Note: the PDK is modified. The flow below ran on ASAP7 with modified .lib files, in which the cells' delays, pin capacitances and power were randomly rescaled. The results are therefore not those of the original ASAP7. The other PDK files (.lef, .gds, wire RC) are unchanged.

==> src/rtl/display_pkg.sv <==
// Shared types and helpers for the scanned seven-segment display blocks.
package display_pkg;
  localparam int BCD_W      = 4;
  localparam int DIGITS_MAX = 8;
  localparam int IDX_W      = $clog2(DIGITS_MAX);

  localparam logic [DIGITS_MAX-1:0] ANODE_OFF = '1;

  typedef logic [IDX_W-1:0]                   digit_idx_t;
  typedef logic [DIGITS_MAX-1:0][BCD_W-1:0]   digit_vec_t;
  typedef enum logic { ST_BLANK, ST_DRIVE }   scan_state_t;

  // Bit i set when digits n-1..i are all zero; digit 0 always stays visible.
  function automatic logic [DIGITS_MAX-1:0] lzb_mask(input digit_vec_t digits, input int n);
    logic nz;
    lzb_mask = '0;
    nz       = 1'b0;
    for (int i = DIGITS_MAX-1; i >= 1; i--) begin
      if (i < n) begin
        nz          = nz | (digits[i] != '0);
        lzb_mask[i] = ~nz;
      end
    end
  endfunction
endpackage

==> src/rtl/display_scan_mux_if.sv <==
// Digit input / scan output bundle between the display counter and the mux.
interface display_scan_mux_if #(parameter int DIGITS = 4);
  import display_pkg::*;

  logic                      Enable;
  logic                      LzbEn;
  logic [BCD_W*DIGITS-1:0]   Digits;
  logic [BCD_W-1:0]          BCD;
  logic [DIGITS-1:0]         Anodes;
  logic                      FrameStart;

  modport master (output Enable, LzbEn, Digits, input  BCD, Anodes, FrameStart);
  modport slave  (input  Enable, LzbEn, Digits, output BCD, Anodes, FrameStart);
endinterface

==> src/rtl/scan_tick_gen.sv <==
// Slot prescaler for scanned displays: counts 0..SCAN_DIV-1, flags the wrap
// and whether the slot is still inside its blanking window.
module scan_tick_gen
  import display_pkg::*;
#(
  parameter  int SCAN_DIV     = 50000,
  parameter  int BLANK_CYCLES = 500,
  localparam int CNT_W        = $clog2(SCAN_DIV)
) (
  input  logic             Clk,
  input  logic             Rst,
  output logic [CNT_W-1:0] slot_cnt,
  output logic             slot_wrap,
  output logic             blank
);
  scan_state_t      state, state_nxt;
  logic [CNT_W-1:0] cnt_nxt;

  // State is decoded from the next count so it stays aligned with slot_cnt.
  always_comb begin
    slot_wrap = 1'b0;
    cnt_nxt   = slot_cnt;
    state_nxt = state;
    slot_wrap = (slot_cnt == CNT_W'(SCAN_DIV-1));
    cnt_nxt   = slot_wrap ? '0 : slot_cnt + CNT_W'(1);
    state_nxt = (cnt_nxt < CNT_W'(BLANK_CYCLES)) ? ST_BLANK : ST_DRIVE;
  end

  always_ff @(posedge Clk) begin
    if (Rst) begin
      slot_cnt <= '0;
      state    <= ST_BLANK;
    end else begin
      slot_cnt <= cnt_nxt;
      state    <= state_nxt;
    end
  end

  assign blank = (state == ST_BLANK);
endmodule

==> src/rtl/display_scan_mux.sv <==
// Time-multiplexed digit scanner: per-frame digit snapshot, registered BCD out,
// and anode enables delayed to line up with the registered segment converter.
module display_scan_mux
  import display_pkg::*;
#(
  parameter int DIGITS       = 4,
  parameter int SCAN_DIV     = 50000,
  parameter int BLANK_CYCLES = 500
) (
  input  logic                Clk,
  input  logic                Rst,
  display_scan_mux_if.slave   bus
);
  localparam int CNT_W = $clog2(SCAN_DIV);

  logic [CNT_W-1:0]          slot_cnt;
  logic                      slot_wrap, blank;
  digit_idx_t                idx;
  logic [BCD_W*DIGITS-1:0]   shadow, cur;
  digit_vec_t                cur_x;
  logic [DIGITS_MAX-1:0]     lzb, an_raw_x;
  logic [DIGITS-1:0]         an_raw, an_d1, anodes_q;
  logic [BCD_W-1:0]          bcd_q;
  logic                      frame_start, lit;

  scan_tick_gen #(
    .SCAN_DIV     (SCAN_DIV),
    .BLANK_CYCLES (BLANK_CYCLES)
  ) u_tick (
    .Clk       (Clk),
    .Rst       (Rst),
    .slot_cnt  (slot_cnt),
    .slot_wrap (slot_wrap),
    .blank     (blank)
  );

  // On the latch cycle the incoming Digits are used directly, so digit 0 of a
  // new frame already reflects the captured value.
  always_comb begin
    frame_start = ~Rst & (slot_cnt == '0) & (idx == '0);
    cur         = frame_start ? bus.Digits : shadow;
    cur_x       = '0;
    for (int i = 0; i < DIGITS; i++) cur_x[i] = cur[i*BCD_W +: BCD_W];
    lzb         = bus.LzbEn ? lzb_mask(cur_x, DIGITS) : '0;
    lit         = bus.Enable & ~blank & ~lzb[idx];
    an_raw_x    = ANODE_OFF;
    if (lit) an_raw_x[idx] = 1'b0;
    an_raw      = an_raw_x[DIGITS-1:0];
  end

  always_ff @(posedge Clk) begin
    if (Rst) begin
      idx      <= '0;
      shadow   <= '0;
      bcd_q    <= '0;
      an_d1    <= ANODE_OFF[DIGITS-1:0];
      anodes_q <= ANODE_OFF[DIGITS-1:0];
    end else begin
      if (slot_wrap) idx <= (idx == digit_idx_t'(DIGITS-1)) ? '0 : idx + digit_idx_t'(1);
      if (frame_start) shadow <= bus.Digits;
      bcd_q    <= cur_x[idx];
      an_d1    <= an_raw;
      anodes_q <= an_d1;
    end
  end

  assign bus.BCD        = bcd_q;
  assign bus.Anodes     = anodes_q;
  assign bus.FrameStart = frame_start;
endmodule

==> src/flat_wrapper.sv <==
// flat-port wrapper written by rule: the top's interface ports become plain ports
module display_scan_mux_flat import display_pkg::*;
#(
  parameter int DIGITS       = 4,
  parameter int SCAN_DIV     = 50000,
  parameter int BLANK_CYCLES = 500
)
  (Clk, Rst, bus_Enable, bus_LzbEn, bus_Digits, bus_BCD, bus_Anodes, bus_FrameStart);
  display_scan_mux_if #(.DIGITS(DIGITS)) bus_i ();
  input  logic Clk;
  input  logic Rst;
  input wire logic [$bits(bus_i.Enable)-1:0] bus_Enable;
  input wire logic [$bits(bus_i.LzbEn)-1:0] bus_LzbEn;
  input wire logic [$bits(bus_i.Digits)-1:0] bus_Digits;
  output wire logic [$bits(bus_i.BCD)-1:0] bus_BCD;
  output wire logic [$bits(bus_i.Anodes)-1:0] bus_Anodes;
  output wire logic [$bits(bus_i.FrameStart)-1:0] bus_FrameStart;
  assign bus_i.Enable = bus_Enable;
  assign bus_i.LzbEn = bus_LzbEn;
  assign bus_i.Digits = bus_Digits;
  assign bus_BCD = bus_i.BCD;
  assign bus_Anodes = bus_i.Anodes;
  assign bus_FrameStart = bus_i.FrameStart;
  display_scan_mux #(.DIGITS(DIGITS), .SCAN_DIV(SCAN_DIV), .BLANK_CYCLES(BLANK_CYCLES)) u_core (.Clk(Clk), .Rst(Rst), .bus(bus_i));
endmodule
==> config.mk <==
export PLATFORM = asap7
export DESIGN_NAME = display_scan_mux_flat
export DESIGN_NICKNAME = d
export VERILOG_FILES = /design/src/rtl/display_pkg.sv /design/src/rtl/display_scan_mux_if.sv /design/src/rtl/scan_tick_gen.sv /design/src/rtl/display_scan_mux.sv /design/src/flat_wrapper.sv
export SDC_FILE = /design/constraint.sdc
export NUM_CORES = 1
export LEC_CHECK = 0
export ABC_AREA = 1
export BUFFER_PORTS_ARGS = -buffer_cell BUFx4_ASAP7_75t_R
export CORE_MARGIN = 1.5
export CORE_UTILIZATION = 50
export CORNER = TC
export DETAILED_ROUTE_END_ITERATION = 10
export GPL_TIMING_DRIVEN = 1
export PLACE_DENSITY = 0.69
export SLEW_MARGIN = 20
export SYNTH_ARGS = -nofsm -noshare
export SYNTH_HDL_FRONTEND = slang
export SYNTH_SLANG_ARGS = --single-unit
export TC_NLDM_LIB_FILES = /design/modified/asap7sc7p5t_AO_RVT_TT_nldm_211120.lib /design/modified/asap7sc7p5t_INVBUF_RVT_TT_nldm_220122.lib /design/modified/asap7sc7p5t_OA_RVT_TT_nldm_211120.lib /design/modified/asap7sc7p5t_SIMPLE_RVT_TT_nldm_211120.lib /design/modified/asap7sc7p5t_SEQ_RVT_TT_nldm_220123.lib
==> constraint.sdc <==
# times in ps, capacitances in fF
create_clock -name Clk -period 280 [get_ports Clk]
set_clock_uncertainty 20 [all_clocks]
set_input_delay 56 -clock Clk [delete_from_list [all_inputs] [get_ports Clk]]
set_output_delay 56 -clock Clk [all_outputs]
set_load 2 [all_outputs]
==> asap7_excerpts/config.mk <==
# Excerpt of asap7/config.mk
# A value set with ?= is a default, which the design's own settings replace.
export DONT_USE_CELLS          = *x1p*_ASAP7* *xp*_ASAP7*
export DONT_USE_CELLS          += SDF* ICG*
export IO_PLACER_H             ?= M4
export IO_PLACER_V             ?= M5
export PLACE_DENSITY ?= 0.60
export MIN_ROUTING_LAYER       ?= M2
export MIN_CLK_ROUTING_LAYER   ?= M4
export MAX_ROUTING_LAYER       ?= M7
==> asap7_excerpts/tech.lef <==
# Excerpt of asap7/lef/asap7_tech_1x_201209.lef
LAYER M2
  TYPE ROUTING ;
  DIRECTION HORIZONTAL ;
  WIDTH 0.018 ;
  PITCH 0.045 0.036 ;
END M2
LAYER M3
  TYPE ROUTING ;
  DIRECTION VERTICAL ;
  PITCH 0.036 ;
  WIDTH 0.018 ;
END M3
LAYER M4
  TYPE ROUTING ;
  DIRECTION HORIZONTAL ;
  PITCH 0.048 ;
  WIDTH 0.024 ;
END M4
LAYER M5
  TYPE ROUTING ;
  DIRECTION VERTICAL ;
  PITCH 0.048 ;
  WIDTH 0.024 ;
END M5
LAYER M6
  TYPE ROUTING ;
  DIRECTION HORIZONTAL ;
  PITCH 0.064 ;
  WIDTH 0.032 ;
END M6
LAYER M7
  TYPE ROUTING ;
  DIRECTION VERTICAL ;
  PITCH 0.064 ;
  WIDTH 0.032 ;
  TYPE ROUTING ;
  DIRECTION VERTICAL ;
END M7
# Excerpt of asap7/lef/asap7sc7p5t_28_R_1x_220121a.lef
SITE asap7sc7p5t
  CLASS CORE ;
  SIZE 0.054 BY 0.270 ;
END asap7sc7p5t
==> asap7_excerpts/setRC.tcl <==
# Excerpt of asap7/setRC.tcl
# kohm/um and fF/um, for estimates until the routed wires are extracted.
set_layer_rc -layer M2 -resistance 4.62311E-02 -capacitance 1.84542E-01
set_layer_rc -layer M3 -resistance 3.63251E-02 -capacitance 1.53955E-01
set_layer_rc -layer M4 -resistance 2.03083E-02 -capacitance 1.89434E-01
set_layer_rc -layer M5 -resistance 1.93005E-02 -capacitance 1.71593E-01
set_layer_rc -layer M6 -resistance 1.18619E-02 -capacitance 1.76146E-01
set_layer_rc -layer M7 -resistance 1.25311E-02 -capacitance 1.47030E-01
set_wire_rc -signal -resistance 3.23151E-02 -capacitance 1.73323E-01
set_wire_rc -clock -resistance 5.13971E-02 -capacitance 1.44549E-01
==> asap7_excerpts/modified/cells.lib <==
/* modified .lib (not the original values) */
/* Excerpt of the modified library that the flow read. It holds, for a selection of cell families,
   the type with the most instances after synthesis of run 1. Some cells of the worst setup path
   after layout of run 1 are included. Some of that path's arcs have their delay table, with only
   the index points near the path's slews and loads. The other tables are samples, cut to their
   first index points. All files have the units and conditions of the first. Other cells, attributes
   and tables are omitted. */
/* /design/modified/asap7sc7p5t_AO_RVT_TT_nldm_211120.lib (modified) */
library (asap7sc7p5t_AO_RVT_TT_nldm_211120) {
  delay_model : table_lookup;
  capacitive_load_unit (1,ff);
  leakage_power_unit : "1pW";
  time_unit : "1ps";
  voltage_unit : "1V";
  nom_voltage : 0.7;
  lu_table_template (delay_template_7x7_x1) {
    variable_1 : input_net_transition;
    variable_2 : total_output_net_capacitance;
  }
  cell (AOI21x1_ASAP7_75t_R) {
    area : 0.11664;
    leakage_power () {
      value : 88.8713;
    }
    pin (Y) {
      direction : output;
      function : "(!A1 * !B) + (!A2 * !B)";
      timing () {
        related_pin : "A1";
        timing_sense : negative_unate;
        timing_type : combinational;
        cell_rise (delay_template_7x7_x1) {
          index_1 ("5, 10");
          index_2 ("0.36, 0.72");
          values ( \
            "6.16799, 7.32148", \
            "7.10947, 8.25202" \
          );
        }
      }
    }
    pin (A1) {
      direction : input;
      capacitance : 1.12365;
    }
    pin (A2) {
      direction : input;
      capacitance : 0.972922;
    }
    pin (B) {
      direction : input;
      capacitance : 1.14571;
    }
  }
}
/* /design/modified/asap7sc7p5t_INVBUF_RVT_TT_nldm_220122.lib (modified) */
library (asap7sc7p5t_INVBUF_RVT_TT_nldm_211120) {
  lu_table_template (delay_template_7x7_x1) {
    variable_1 : input_net_transition;
    variable_2 : total_output_net_capacitance;
  }
  cell (BUFx2_ASAP7_75t_R) {
    area : 0.0729;
    leakage_power () {
      value : 117.326;
    }
    pin (Y) {
      direction : output;
      function : "A";
    }
    pin (A) {
      direction : input;
      capacitance : 0.411395;
    }
  }
  cell (BUFx4f_ASAP7_75t_R) {
    area : 0.11664;
    pin (Y) {
      direction : output;
      function : "A";
      timing () {
        related_pin : "A";
        timing_sense : positive_unate;
        timing_type : combinational;
        cell_rise (delay_template_7x7_x1) {
          index_1 ("10, 20, 40");
          index_2 ("2.88, 5.76, 11.52");
          values ( \
            "14.8753, 17.6027, 22.5626", \
            "17.5862, 20.2806, 25.2108", \
            "21.7745, 24.5534, 29.5464" \
          );
        }
      }
    }
    pin (A) {
      direction : input;
      capacitance : 0.773226;
    }
  }
  cell (INVx1_ASAP7_75t_R) {
    area : 0.04374;
    leakage_power () {
      value : 34.788;
    }
    pin (Y) {
      direction : output;
      function : "!A";
      timing () {
        related_pin : "A";
        timing_sense : negative_unate;
        timing_type : combinational;
        cell_rise (delay_template_7x7_x1) {
          index_1 ("5, 10");
          index_2 ("0.72, 1.44, 2.88");
          values ( \
            "8.01229, 11.4158, 18.0676", \
            "10.0913, 13.4744, 20.083" \
          );
        }
      }
    }
    pin (A) {
      direction : input;
      capacitance : 0.533138;
    }
  }
}
/* /design/modified/asap7sc7p5t_OA_RVT_TT_nldm_211120.lib (modified) */
library (asap7sc7p5t_OA_RVT_TT_nldm_211120) {
  lu_table_template (delay_template_7x7_x1) {
    variable_1 : input_net_transition;
    variable_2 : total_output_net_capacitance;
  }
  power_lut_template (power_template_7x7_x1) {
    variable_1 : input_transition_time;
    variable_2 : total_output_net_capacitance;
  }
  cell (OAI21x1_ASAP7_75t_R) {
    area : 0.11664;
    leakage_power () {
      value : 71.4434;
    }
    pin (Y) {
      direction : output;
      function : "(!A1 * !A2) + (!B)";
      timing () {
        related_pin : "A1";
        timing_sense : negative_unate;
        timing_type : combinational;
        cell_rise (delay_template_7x7_x1) {
          index_1 ("5, 10");
          index_2 ("0.72, 1.44");
          values ( \
            "7.85202, 10.0179", \
            "9.00494, 11.1925" \
          );
        }
      }
      internal_power () {
        related_pin : "B";
        when : "(!A1 * A2)";
        rise_power (power_template_7x7_x1) {
          index_1 ("5, 10");
          index_2 ("0.72, 1.44");
          values ( \
            "0.357017, 0.360851", \
            "0.346618, 0.353562" \
          );
        }
      }
    }
    pin (A1) {
      direction : input;
      capacitance : 0.956664;
    }
    pin (A2) {
      direction : input;
      capacitance : 0.819147;
    }
    pin (B) {
      direction : input;
      capacitance : 1.07559;
    }
  }
}
/* /design/modified/asap7sc7p5t_SIMPLE_RVT_TT_nldm_211120.lib (modified) */
library (asap7sc7p5t_SIMPLE_RVT_TT_nldm_211120) {
  lu_table_template (delay_template_7x7_x1) {
    variable_1 : input_net_transition;
    variable_2 : total_output_net_capacitance;
  }
  power_lut_template (power_template_7x7_x1) {
    variable_1 : input_transition_time;
    variable_2 : total_output_net_capacitance;
  }
  cell (AND2x2_ASAP7_75t_R) {
    area : 0.08748;
    pin (Y) {
      direction : output;
      function : "(A * B)";
      timing () {
        related_pin : "B";
        timing_sense : positive_unate;
        timing_type : combinational;
        cell_rise (delay_template_7x7_x1) {
          index_1 ("20, 40, 80");
          index_2 ("1.44, 2.88, 5.76");
          values ( \
            "19.0312, 21.8584, 26.8268", \
            "23.0566, 25.953, 30.9786", \
            "28.381, 31.3089, 36.3729" \
          );
        }
      }
    }
    pin (A) {
      direction : input;
      capacitance : 0.449493;
    }
    pin (B) {
      direction : input;
      capacitance : 0.489479;
    }
  }
  cell (AND3x1_ASAP7_75t_R) {
    area : 0.08748;
    leakage_power () {
      value : 57.4332;
    }
    pin (Y) {
      direction : output;
      function : "(A * B * C)";
    }
    pin (A) {
      direction : input;
      capacitance : 0.548472;
    }
    pin (B) {
      direction : input;
      capacitance : 0.514304;
    }
    pin (C) {
      direction : input;
      capacitance : 0.51363;
    }
  }
  cell (AND5x1_ASAP7_75t_R) {
    area : 0.11664;
    pin (Y) {
      direction : output;
      function : "(A * B * C * D * E)";
      timing () {
        related_pin : "C";
        timing_sense : positive_unate;
        timing_type : combinational;
        cell_rise (delay_template_7x7_x1) {
          index_1 ("5, 10");
          index_2 ("5.76, 11.52, 23.04");
          values ( \
            "46.6309, 65.2192, 101.294", \
            "47.5185, 66.115, 102.19" \
          );
        }
      }
    }
    pin (A) {
      direction : input;
      capacitance : 0.479372;
    }
    pin (B) {
      direction : input;
      capacitance : 0.434926;
    }
    pin (C) {
      direction : input;
      capacitance : 0.434063;
    }
    pin (D) {
      direction : input;
      capacitance : 0.435401;
    }
    pin (E) {
      direction : input;
      capacitance : 0.469672;
    }
  }
  cell (NAND2x1_ASAP7_75t_R) {
    area : 0.08748;
    leakage_power () {
      value : 73.9008;
    }
    pin (Y) {
      direction : output;
      function : "(!A) + (!B)";
      timing () {
        related_pin : "B";
        timing_sense : negative_unate;
        timing_type : combinational;
        cell_fall (delay_template_7x7_x1) {
          index_1 ("5, 10, 20");
          index_2 ("0.72, 1.44");
          values ( \
            "5.15262, 6.84122", \
            "6.43355, 8.11686", \
            "8.07048, 10.356" \
          );
        }
      }
    }
    pin (A) {
      direction : input;
      capacitance : 0.752539;
    }
    pin (B) {
      direction : input;
      capacitance : 0.752652;
    }
  }
  cell (NOR2x1_ASAP7_75t_R) {
    area : 0.08748;
    leakage_power () {
      value : 60.7265;
    }
    pin (Y) {
      direction : output;
      function : "(!A * !B)";
      timing () {
        related_pin : "B";
        timing_sense : negative_unate;
        timing_type : combinational;
        cell_rise (delay_template_7x7_x1) {
          index_1 ("5, 10, 20");
          index_2 ("0.72, 1.44, 2.88");
          values ( \
            "8.71313, 11.8327, 17.8798", \
            "10.2963, 13.4932, 19.4747", \
            "13.0146, 16.7747, 22.9204" \
          );
        }
      }
      internal_power () {
        related_pin : "B";
        rise_power (power_template_7x7_x1) {
          index_1 ("5, 10");
          index_2 ("0.72, 1.44");
          values ( \
            "0.248608, 0.253481", \
            "0.240727, 0.248224" \
          );
        }
      }
    }
    pin (A) {
      direction : input;
      capacitance : 0.811102;
    }
    pin (B) {
      direction : input;
      capacitance : 0.823916;
    }
  }
  cell (OR3x1_ASAP7_75t_R) {
    area : 0.08748;
    leakage_power () {
      value : 51.369;
    }
    pin (Y) {
      direction : output;
      function : "(A) + (B) + (C)";
      timing () {
        related_pin : "A";
        timing_sense : positive_unate;
        timing_type : combinational;
        cell_rise (delay_template_7x7_x1) {
          index_1 ("5, 10");
          index_2 ("0.72, 1.44, 2.88");
          values ( \
            "10.6438, 13.092, 17.7446", \
            "11.9843, 14.4279, 19.0878" \
          );
        }
      }
    }
    pin (A) {
      direction : input;
      capacitance : 0.573764;
    }
    pin (B) {
      direction : input;
      capacitance : 0.53647;
    }
    pin (C) {
      direction : input;
      capacitance : 0.536748;
    }
  }
  cell (XOR2x2_ASAP7_75t_R) {
    area : 0.16038;
    leakage_power () {
      value : 162.721;
    }
    pin (Y) {
      direction : output;
      function : "(A * !B) + (!A * B)";
      timing () {
        related_pin : "A";
        timing_sense : positive_unate;
        timing_type : combinational;
        when : "!B";
        cell_rise (delay_template_7x7_x1) {
          index_1 ("5, 10");
          index_2 ("1.44, 2.88");
          values ( \
            "20.6056, 24.1002", \
            "21.6847, 25.1769" \
          );
        }
      }
    }
    pin (A) {
      direction : input;
      capacitance : 0.764295;
    }
    pin (B) {
      direction : input;
      capacitance : 0.806786;
    }
  }
}
/* /design/modified/asap7sc7p5t_SEQ_RVT_TT_nldm_220123.lib (modified) */
library (asap7sc7p5t_SEQ_RVT_TT_nldm_220123) {
  lu_table_template (delay_template_7x7) {
    variable_1 : input_net_transition;
    variable_2 : total_output_net_capacitance;
  }
  power_lut_template (passive_power_template_7x1) {
    variable_1 : input_transition_time;
  }
  cell (DFFHQNx1_ASAP7_75t_R) {
    area : 0.2916;
    leakage_power () {
      value : 218.25;
    }
    pin (QN) {
      direction : output;
      function : "IQN";
      timing () {
        related_pin : "CLK";
        timing_sense : non_unate;
        timing_type : rising_edge;
        cell_rise (delay_template_7x7) {
          index_1 ("20, 40");
          index_2 ("2.88, 5.76, 11.52");
          values ( \
            "58.2179, 70.1941, 91.4652", \
            "63.0858, 75.0581, 96.3414" \
          );
        }
      }
    }
    pin (CLK) {
      direction : input;
      capacitance : 0.403526;
      internal_power () {
        when : "(!D * !QN)";
        fall_power (passive_power_template_7x1) {
          index_1 ("5, 10, 20");
          values ( \
            "0.631221, 0.627446, 0.620957" \
          );
        }
      }
    }
    pin (D) {
      direction : input;
      capacitance : 0.474999;
    }
    ff (IQN,IQNN) {
      clocked_on : "CLK";
      next_state : "!D";
    }
  }
}
(results with the modified .lib)
### Word-level counts from Yosys, hierarchy flattened

Cells that the tools add are included.

* $add $sub $neg: 2
* order comparisons: 3
* equal/unequal tests: 2
* multiplexer cells: 11
* bitwise logic cells: 13
* reductions and logical operators: 7

Operator list (count)
* 16-bit two-way mux: 2
* 16-bit by 1-bit adder with 16-bit output (second input constant): 1
* 16-bit == test (second input constant): 1
* 16-bit zero test: 1
* 16-bit by 9-bit < comparator with 1-bit output (second input constant): 1
* 4-bit binary-select mux with 3-bit select: 1
* 4-bit nonzero test: 3
* 4-bit two-way mux: 2
* 1-bit NOT: 6
* 1-bit bitwise AND: 4
* 3-bit by 4-bit < comparator with 1-bit output (second input constant): 1
* 4-bit NOT: 1
* 3-bit by 1-bit adder with 3-bit output (second input constant): 1
* 1-bit binary-select mux with 3-bit select: 1
* 1-bit demux with 3-bit select: 1
* 3-bit by 2-bit == test with 1-bit output (second input constant): 1
* 3-bit by 1-bit greater-or-equal comparator with 1-bit output (second input constant): 1
* 3-bit zero test: 1
* 1-bit two-way mux: 3
* 3-bit two-way mux: 1
* 1-bit OR: 2
* 2-bit OR reduction: 1
* 1-bit logical AND: 1

* flip-flop bits (word level): 48
* bits of input ports: 20
* output and inout bits: 9
* word-level logic and storage cells: 45

### Longest topological paths before layout

Gate-level depths: netlist of run 1.

* depth after elaboration: 15
* depth in mapped cells: 12
* depth with buffers taken out: 10

### Hierarchy

Synthesis of run 1 repeated with hierarchy kept, for this count alone.

* cell total of the unflattened synthesis: 319
* area, all modules: 40.401 µm²

By module, submodules not included
* display_scan_mux: instances 1, cells each 187, area each 24.349 µm², sequential area each 9.040 µm²
* scan_tick_gen: instances 1, cells each 132, area each 16.053 µm², sequential area each 4.957 µm²

### Worst setup path before layout of run 1

Ideal clock, no wire load.

* kind: reg-to-reg
* from: register u_core.idx[2]
* to: register u_core.bcd_q[3] (netlist: u_core.bus.BCD[3])
* setup time: 18.4 ps
* data arrival time: 212.8 ps
* data required time: 241.6 ps
* setup slack: 28.8 ps
* cell stages (with the launch flop): 11
* buffers on the path: 1
* period minus slack after synthesis: 251.2 ps
* path through: DFFHQNx1 INVx6 NOR2x2 NAND2x1 NOR2x1 NAND2x2 BUFx12f OAI21x1 OR3x1 OA21x2 AOI21x1

* longest elaborated chain between the ends: 5

RTL lines
* start, declared: RTL line display_scan_mux.sv:18 `digit_idx_t idx;`
* start signal, assigned: RTL line display_scan_mux.sv:59 `if (slot_wrap) idx <= (idx == digit_idx_t'(DIGITS-1)) ? '0 : idx + digit_idx_t'(1);`
* 3-bit zero test: RTL line display_scan_mux.sv:40 `frame_start = ~Rst & (slot_cnt == '0) & (idx == '0);`
* 1-bit bitwise AND: RTL line display_scan_mux.sv:40
* 16-bit two-way mux: RTL line display_scan_mux.sv:41 `cur = frame_start ? bus.Digits : shadow;`
* 4-bit binary-select mux with 3-bit select *: RTL line display_scan_mux.sv:61 `bcd_q <= cur_x[idx];`
* 4-bit two-way mux (not written as such) *: RTL line display_scan_mux.sv:61
* end signal, assigned: RTL line display_scan_mux.sv:61
* end, declared: RTL line display_scan_mux.sv:23 `logic [BCD_W-1:0] bcd_q;`

Mark *: on every way between the ends. The rest lies on a longest branch, timed or not. The select of a mux whose other input is x is not followed.
A chain may end at the register's enable or synchronous reset.

### Final worst setup path of run 1

* from: register u_core.u_tick.slot_cnt[3]
* to: output port bus_FrameStart

* longest elaborated chain between the ends: 3

RTL lines
* start, declared: RTL line scan_tick_gen.sv:12 `output logic [CNT_W-1:0] slot_cnt,`
* start signal, assigned: RTL line scan_tick_gen.sv:34 `slot_cnt <= cnt_nxt;`
* 16-bit zero test: RTL line display_scan_mux.sv:40
* 1-bit bitwise AND (2 in series): RTL line display_scan_mux.sv:40
* end, declared: RTL line flat_wrapper.sv:17 `output wire logic [$bits(bus_i.FrameStart)-1:0] bus_FrameStart;`

No other way between the ends.

### The excerpt's cells in the synthesized netlist of run 1

Cells by type
* DFFHQNx1: count 48, area 13.997 µm²
* INVx1: count 34, area 1.487 µm²
* NOR2x1: count 31, area 2.712 µm²
* OAI21x1: count 30, area 3.499 µm²
* NAND2x1: count 27, area 2.362 µm²
* AND3x1: count 16, area 1.400 µm²
* AND2x2: count 15, area 1.312 µm²
* AOI21x1: count 10, area 1.166 µm²
* OR3x1: count 9, area 0.787 µm²
* BUFx2: count 7, area 0.510 µm²
* XOR2x2: count 3, area 0.481 µm²
* AND5x1: count 1, area 0.117 µm²
* other types (17): count 74, area 9.871 µm²
* total: count 305, area 39.701 µm²

### Worst setup path after layout of run 1, arc by arc

Loads are pin plus wire capacitance. Wire resistance can move a delay away from a plain table lookup.

* kind: reg-to-output
* clock arrival at the launching flip-flop: 43.1 ps

Arc by arc
* DFFHQNx1: arc CLK->QN, edge in and out rise->rise, input wire delay 0.0 ps, input transition 33.9 ps, load 3.32 fF, cell delay 63.3 ps
* AND2x2: arc B->Y, edge in and out rise->rise, input wire delay 0.3 ps, input transition 37.4 ps, load 1.15 fF, cell delay 21.9 ps
* AND5x1: arc C->Y, edge in and out rise->rise, input wire delay 0.0 ps, input transition 8.8 ps, load 0.88 fF, cell delay 31.5 ps
* NAND2x1: arc B->Y, edge in and out rise->fall, input wire delay 0.1 ps, input transition 13.9 ps, load 0.88 fF, cell delay 7.5 ps
* NOR2x1: arc B->Y, edge in and out fall->rise, input wire delay 0.1 ps, input transition 8.3 ps, load 1.60 fF, cell delay 13.5 ps
* BUFx4f: arc A->Y, edge in and out rise->rise, input wire delay 0.3 ps, input transition 20.4 ps, load 2.25 fF, cell delay 17.0 ps

* data arrival time: 198.9 ps
* data required time: 204.0 ps
* setup slack: 5.1 ps

(results with the modified .lib)
==> flow_metrics.tcl, run 1 <==
set metrics [dict create \
    numCtsBuffers 5 \
    fin_util_pct 61.0 \
    synth_common_cells "48 x DFFHQNx1, 34 x INVx1, 31 x NOR2x1, 30 x OAI21x1, 27 x NAND2x1" \
    h-tree-depth 2 \
    rows 32 \
    wl_m2_um 306 \
    tightest_slew_ps 56.5 \
    worst_setup_path_end_kind "primary output" \
    drt-total-wl_um 725 \
    synthesis.nets 325 \
    drive_gt1_share_pct 33.8 \
    cp-start-kind "flip-flop" \
    syn_area_per_cell_um2 0.130 \
    grt_use_total_pct 6.62 \
    yosysWarnings 1 \
    synthTopCellsByArea "DFFHQNx1 35%, OAI21x1 8.8%, NOR2x1 6.8%, NAND2x1 5.9%, NAND3x1 4.8%" \
    finalPower_uw 415 \
    m3_length_um 339 \
    fp.dieW_um 11.9 \
    synth_area_leader_cell "DFFHQNx1" \
    synthCells 305 \
    synth_most_common_cell "DFFHQNx1" \
    status "complete, no violations" \
    drcViolationCount 0 \
    fin_cells 425 \
    ioPinCount 29 \
    fin_tns_setup_ps 0 \
    core_um2 76.5 \
    criticalPathCategory "flip-flop to primary output" \
    finalSetupViolCount 0 \
    clkSlewWorstSetupHoldPaths_ps 35 \
    period_needed_ps 275 \
    cts_tree "done" \
    dp.cells 402 \
    wl_m4_um 60 \
    cts_buffer_depth 2 \
    port_buffers 28 \
    min_period_over_period_pct 98.2 \
    cts_sinks 48 \
    drv_cap 0 \
    hold_violations 0 \
    overflow 0 \
    async_flop_share_pct 0 \
    synth_flop_cell "DFFHQNx1" \
    syn-cell-area_um2 39.7 \
    min_path_type "input port to flip-flop" \
    slew_viol_final 0 \
    drt_iter0_drc 52 \
    avgViaCountPerCell 6.17 \
    rsz0062_at_grt "yes" \
    nFillCells 417 \
    leakagePower_nw 34.4 \
    path_max_fanout 4 \
    drtAntennaViolNets 0 \
    wl_per_cell_um 1.71 \
    multi_input_area_um2 22.4 \
    slew_headroom_pct 82.3 \
    initial_utilization_pct 51.9 \
    place.gp.congestion 0.532 \
    die_height_um 11.9 \
    regArea_um2 14.0 \
    diodes 0 \
    insertion_delay_ps 45 \
    syn_to_final_growth_pct 17.6 \
    synth-seq-cells 48 \
    layout.nets 380 \
    dr_total_vias 2621 \
    fmax_mhz 3640 \
    critPathRequiredTime_ps 204 \
    top_layer "M5" \
    first_global_vias 2499 \
    firstDrtPassIters 3 \
    seq_area_frac_synth_pct 35.3 \
    final_area_um2 46.7 \
    cts-root-buf "BUFx2" \
    grt_max_degree 24 \
    p_per_area_nw_per_um2 8890 \
    ir_drop_v 0.00250 \
    hpwl_um 557 \
    cp_data_arrival_time_ps 199 \
    place_area_um2 44.6 \
    grt_pass1_wl_um 1180 \
    yosys.cell_types.count 29 \
    yosysTopAreaCellShare_pct 35.3 \
    dieArea_um2 142 \
]
-- cells in the final DEF, fill, tap and decap left out, types with 4 or more instances in the layout --
| cell | count |
|---|---|
| AND2x2 | 15 |
| NOR2x1 | 31 |
| NAND2x1 | 27 |
| BUFx2 | 5 |
| NAND3x2 | 4 |
| OA21x2 | 8 |
| NAND2x2 | 5 |
| BUFx4 | 27 |
| NAND3x1 | 12 |
| AND3x1 | 16 |
| OAI21x1 | 30 |
| AOI21x1 | 10 |
| DFFHQNx1 | 48 |
| BUFx3 | 33 |
| AO21x1 | 10 |
| OR3x1 | 9 |
| INVx1 | 34 |
| NOR2x2 | 7 |
-- worst paths after layout --
check	slack, ps	to	depth (start not counted)	startpoint
max	5	bus_FrameStart	5	u_core.u_tick.slot_cnt[3]$_SDFF_PP0_
max reg2reg	11	u_core.an_d1[2]$_SDFF_PP1_	12	u_core.idx[2]$_SDFFE_PP0P_
min reg2reg	16	u_core.bus.Anodes[3]$_SDFF_PP1_	1	u_core.an_d1[3]$_SDFF_PP1_
min	10	u_core.shadow[15]$_SDFF_PP0_	3	bus_Digits[15]
-- logic make-up (layout without fill, tap and decap cells) --
| logic type | after synthesis | after routing | share of synthesized area [%] |
|---|---|---|---|
| buffers and inverters | 52 | 108 | 8.26 |
| xor gates and xnor gates | 3 | 3 | 1.21 |
| DFF | 48 | 48 | 35.3 |
| and+or+nand+nor | 139 | 139 | 37.5 |
| AOI/OAI and AO/OA | 63 | 63 | 17.8 |
-- registers in the layout (all words and copies together) (netlist names) --
register,cells
u_core.an_d1,4
u_core.bus.Anodes,4
u_core.bus.BCD,4
u_core.idx,3
u_core.shadow,16
u_core.u_tick.slot_cnt,16
u_core.u_tick.state,1
-- critical path: stages (launching register included) --
cell	delay, ps
DFFHQNx1	63
AND2x2	22
AND5x1	32
NAND2x1	7
NOR2x1	14
BUFx4f	17
-- final cells by class --
type / count / area share (%)
Clock inverter: 3 / 0.593
Tap cell: 64 / 4.00
Clock buffer: 5 / 0.781
Multi-Input combinational cell: 205 / 48.0
Inverter: 37 / 3.68
Timing Repair Buffer: 63 / 13.0
Sequential cell: 48 / 30.0
-- repair_timing --
action                     in CTS  in global routing
gates resized for setup         1                  1
setup buffers                   9                  7
pin swaps                       4                  2
hold buffers                    0                  0
setup endpoints to repair       1                  5
-- metal layers --
layer  vias up  GRT usage, %
M7           -             0
M6           0             0
M5           0          1.45
M4          19          2.22
M3         109          12.9
M2        1397          15.5
M1        1096             -
-- where the power goes --
| group | internal, mW | total (mW) | switching (mW) |
|---|---|---|---|
| registers | 0.234 | 0.238 | 0.00421 |
| logic | 0.0420 | 0.0812 | 0.0391 |
| clock network | 0.0302 | 0.0954 | 0.0652 |
| total | 0.306 | 0.415 | 0.109 |
-- metrics by stage --
stage	hold WS, ps	worst slack, ps
after detailed placement	18.8	17.5
after global routing	6.70	-1.29
final	9.73	5.12
after global placement	18.0	21.6
after floorplan	17.9	28.8
after CTS	8.58	3.45
Note: power is estimated with default switching activity, not from simulation.
==> run 2: changes to the inputs <==
- CORE_UTILIZATION: 50 -> 59
- PLACE_DENSITY: 0.69 -> 0.79
(results with the modified .lib)
==> flow_metrics.tcl, run 2 (synthesis gave the netlist of run 1 again) <==
set metrics [dict create \
    leakagePower_nw 33.9 \
    mostFrequentLayoutCells "48 x DFFHQNx1, 34 x INVx1, 31 x NOR2x1, 30 x OAI21x1, 28 x BUFx3" \
    critPathCapture "bus_FrameStart" \
    cts_hold_buf 0 \
    grt_use_total_pct 7.00 \
    drcViolationCount 0 \
    hold_ws_ps 6.89 \
    cts-root-buf "BUFx2" \
    min_path_type "input port to flip-flop" \
    dr_total_vias 2660 \
    r2r_end "u_core.u_tick.state$_SDFF_PP0_" \
    status "complete, no violations" \
    dieArea_um2 126 \
    worst_setup_path_end_kind "primary output" \
    wl_per_cell_um 1.63 \
    core_um2 63.8 \
    clkSlewWorstSetupHoldPaths_ps 31 \
    drive_gt1_share_pct 32.9 \
    cp_data_arrival_time_ps 196 \
    tightest_slew_ps 57.3 \
    cts_buffer_depth 2 \
    drv_cap 0 \
    layout.nets 375 \
    first_global_vias 2405 \
    period_needed_ps 272 \
    fin_tns_setup_ps 0 \
    rows 29 \
    reg2reg_setup_slack_ps 15 \
    h-tree-depth 2 \
    reg.largest.list "u_core.shadow: 16 flops, u_core.u_tick.slot_cnt: 16 flops" \
    ff2ff_path_depth 9 \
    drt-total-wl_um 674 \
    slew_viol_final 0 \
    die_height_um 11.2 \
    grt_max_degree 24 \
    initial_utilization_pct 62.2 \
    worstSetupStartpoint "u_core.u_tick.slot_cnt[3]$_SDFF_PP0_" \
    path_max_fanout 4 \
    ir_drop_v 0.00288 \
    rsz0062_at_grt "no" \
    cp-start-kind "flip-flop" \
    fmax_mhz 3680 \
    slew_headroom_pct 82.1 \
    criticalPathCategory "flip-flop to primary output" \
    numCtsBuffers 5 \
    fp.dieW_um 11.2 \
    syn_to_final_growth_pct 16.0 \
    layout_commonest_cell "DFFHQNx1" \
    drtAntennaViolNets 0 \
    port_buffers 28 \
    cts_tree "done" \
    firstDrtPassIters 4 \
    insertion_delay_ps 42 \
    p_per_area_nw_per_um2 8890 \
    diodes 0 \
    critPathRequiredTime_ps 204 \
    avgViaCountPerCell 6.43 \
    post-place-ws_ps 10.5 \
    r2r_start "u_core.u_tick.slot_cnt[0]$_SDFF_PP0_" \
    ioPinCount 29 \
    place.gp.congestion 0.556 \
    grt_pass1_wl_um 1130 \
    hpwl_um 534 \
    drt_iter0_drc 35 \
    overflow 0 \
    cts_sinks 48 \
    hold_violations 0 \
    worst_slack_ps 7.94 \
    min_period_over_period_pct 97.2 \
    finalSetupViolCount 0 \
]
run 2: metrics by stage:
stage,power (mW),cells,area (um^2),util (%)
detailed placement,0.323,394,44.3,69.3
finish,0.410,414,46.1,72.2
floorplan,0.306,305,39.7,-
global placement,0.322,394,44.3,69.3
global route,0.421,414,46.1,72.2
CTS,0.408,406,45.2,70.9
run 2: worst max-delay path, stage by stage (launching register included):
cell and delay, ps:
DFFHQNx1 62, AND2x2 22, AND5x1 32, NAND2x1 8, NOR2x1 13, BUFx4f 17
run 2: where the power goes:
part	switching, mW	total [mW]	internal [mW]
registers	0.00461	0.239	0.235
clock network	0.0544	0.0933	0.0389
logic	0.0379	0.0771	0.0392
total	0.0969	0.410	0.313
run 2: worst min-delay path by stage:
stage                                from                               to  slack [ps]  depth (start not counted)
2_1_floorplan  u_core.an_d1[0]$_SDFF_PP1_  u_core.bus.Anodes[0]$_SDFF_PP1_          18                          1
3_3_place_gp   u_core.an_d1[3]$_SDFF_PP1_  u_core.bus.Anodes[3]$_SDFF_PP1_          19                          1
3_5_place_dp   u_core.an_d1[2]$_SDFF_PP1_  u_core.bus.Anodes[2]$_SDFF_PP1_          20                          1
4_1_cts                               Rst      u_core.shadow[1]$_SDFF_PP0_           6                          2
5_1_grt                               Rst      u_core.shadow[1]$_SDFF_PP0_           4                          2
6_report                              Rst      u_core.shadow[1]$_SDFF_PP0_           7                          2
run 2: layer usage:
metal	part of all wire (%)	vias up	global-route usage, %	wire, um
M6	0	0	0	0
M3	43	137	12.6	293
M2	43	1422	17.5	290
M5	2.8	0	1.67	19
M7	0	-	0	0
M4	10	15	2.36	70
M1	-	1086	-	-
run 2: what timing repair did:
item,CTS,global route
endpoints found under the setup margin,1,5
setup buffers,5,8
resized for setup,0,2
pin swaps,1,4
run 2: cell type report:
class	instances	area, um^2
clock buffer	8	0.627
sequential	48	14.0
multi-input combinational	205	22.4
timing repair buffer	58	5.61
tap	58	1.69
fill	363	17.8
inverter	37	1.72
==> run 3: changes to the inputs <==
- CORE_ASPECT_RATIO: default -> 0.5
- CORE_UTILIZATION: 59 -> 55
- PLACE_DENSITY: 0.79 -> 0.75
(results with the modified .lib)
==> flow_metrics.tcl, run 3 (synthesis gave the netlist of run 1 again) <==
set metrics [dict create \
    max_stage_delay_ps 49 \
    ir_drop_v 0.00375 \
    initial_utilization_pct 58.4 \
    ioPinCount 29 \
    cp_data_arrival_time_ps 197 \
    cts_tree "done" \
    path_buf_inv 2 \
    worst_setup_path_end_kind "primary output" \
    grt_pass1_wl_um 1120 \
    dieArea_um2 135 \
    h-tree-depth 2 \
    path_cells "BUFx3, AND2x2, AND5x1, NAND2x1, NOR2x1, BUFx4f" \
    drcViolationCount 0 \
    die_height_um 9.01 \
    min_period_over_period_pct 97.5 \
    reg2reg_setup_slack_ps 10 \
    swShare_pct 24.1 \
    critPathRequiredTime_ps 204 \
    min_path_type "input port to flip-flop" \
    final_area_um2 46.1 \
    slew_headroom_pct 78.5 \
    avgViaCountPerCell 6.47 \
    crit_family "simple AND/OR/NAND/NOR gates" \
    period_needed_ps 273 \
    path_max_fanout 4 \
    p_int_uw 325 \
    hpwl_um 538 \
    r2r_end "u_core.bus.BCD[3]$_SDFF_PP0_" \
    fmax_mhz 3660 \
    slowest_stage "DFFHQNx1" \
    leakagePower_nw 34.7 \
    dr_total_vias 2593 \
    cp-start-kind "flip-flop" \
    core_um2 68.0 \
    overflow 0 \
    cts-root-buf "BUFx4" \
    p_clk_share_pct 26.3 \
    net-switching-power_uw 103 \
    insertion_delay_ps 46 \
    comb_power_share_pct 17.9 \
    criticalPathCategory "flip-flop to primary output" \
    drtAntennaViolNets 0 \
    reg.largest.list "u_core.shadow: 16 flops, u_core.u_tick.slot_cnt: 16 flops" \
    r2r_start "u_core.idx[2]$_SDFFE_PP0P_" \
    ff2ff_path_depth 10 \
    cp.depth 6 \
    place.gp.congestion 0.517 \
    finalSetupViolCount 0 \
    wl_per_cell_um 1.71 \
    drive_gt1_share_pct 34.0 \
    syn_to_final_growth_pct 16.1 \
    hold_ws_ps 12.1 \
    grt_max_degree 24 \
    worstSetupStartpoint "u_core.u_tick.slot_cnt[15]$_SDFF_PP0_" \
    tightest_slew_ps 68.7 \
    rows 21 \
    numCtsBuffers 5 \
    grt_use_total_pct 6.44 \
    layout.nets 378 \
    cts_sinks 48 \
    nFillCells 372 \
    clkSlewWorstSetupHoldPaths_ps 22 \
    place_area_um2 43.7 \
    drv_cap 0 \
    diodes 0 \
    port_buffers 28 \
    pwr-share-seq_pct 55.8 \
    cts_hold_buf 0 \
    fp.dieW_um 15.0 \
    drt_iter0_drc 49 \
    firstDrtPassIters 6 \
    p_per_area_nw_per_um2 9300 \
    first_global_vias 2458 \
    critPathCapture "bus_FrameStart" \
    cts_buffer_depth 2 \
    drt-total-wl_um 686 \
    layout_commonest_cell "DFFHQNx1" \
    status "complete, no violations" \
    slew_viol_final 0 \
    mostFrequentLayoutCells "48 x DFFHQNx1, 34 x INVx1, 32 x BUFx4, 32 x BUFx3, 30 x OAI21x1" \
    hold_violations 0 \
]
-- run 3: how the worst min path moves through the flow --
stage / startpoint / end / slack, ps / cells after the start
after floorplan: u_core.an_d1[0]$_SDFF_PP1_ / u_core.bus.Anodes[0]$_SDFF_PP1_ / 18 / 1
after global placement: u_core.an_d1[2]$_SDFF_PP1_ / u_core.bus.Anodes[2]$_SDFF_PP1_ / 18 / 1
after detailed placement: u_core.an_d1[3]$_SDFF_PP1_ / u_core.bus.Anodes[3]$_SDFF_PP1_ / 18 / 1
after CTS: bus_Digits[5] / u_core.shadow[5]$_SDFF_PP0_ / 11 / 3
after global routing: bus_Digits[5] / u_core.shadow[5]$_SDFF_PP0_ / 9 / 3
final: bus_Digits[5] / u_core.shadow[5]$_SDFF_PP0_ / 12 / 3
-- run 3: power by group through the flow --
stage / registers [mW] / logic, mW / clock network, mW
after floorplan: 0.248 / 0.0580 / 0
after global placement: 0.249 / 0.0732 / 0
after detailed placement: 0.249 / 0.0740 / 0
after CTS: 0.240 / 0.0755 / 0.113
after global routing: 0.240 / 0.0800 / 0.120
final: 0.239 / 0.0767 / 0.113
-- run 3: routing by layer --
| layer | track usage, % | wire length, um | up-vias |
|---|---|---|---|
| M1 | - | - | 1092 |
| M2 | 14.1 | 277 | 1370 |
| M3 | 13.1 | 335 | 109 |
| M4 | 2.40 | 52 | 22 |
| M5 | 1.75 | 21 | 0 |
| M6 | 0 | 0 | 0 |
| M7 | 0 | 0 | - |
-- run 3: through the flow --
stage	instances	setup slack [ps]	utilization (%)	TNS, ps	power (mW)
final	401	6.93	67.8	0	0.429
after global routing	401	-1.25	67.8	-1.25	0.439
after CTS	391	0.203	66.3	0	0.428
after detailed placement	377	19.1	64.3	0	0.323
after global placement	377	20.7	64.3	0	0.322
after floorplan	305	28.8	-	0	0.306
-- run 3: tightest hold or removal path: stages --
cell     delay [ps]
BUFx4            18
OAI21x1          10
NOR2x1            7
-- run 3: timing repair --
action,in CTS,in global routing
gates cloned,0,0
pin swaps,0,2
setup buffers,6,10
endpoints found under the setup margin,1,1
resized for setup,0,4
-- run 3: final cells by class --
type | instances | area [um^2] | area share [%]
multi-input cells | 205 | 22.5 | 48.9
clock inverters | 2 | 0.175 | 0.380
flip-flops and latches | 48 | 14.0 | 30.4
inverters | 37 | 1.72 | 3.73
well taps | 42 | 1.22 | 2.66
clock buffers | 6 | 0.627 | 1.36
repair buffers | 61 | 5.82 | 12.6
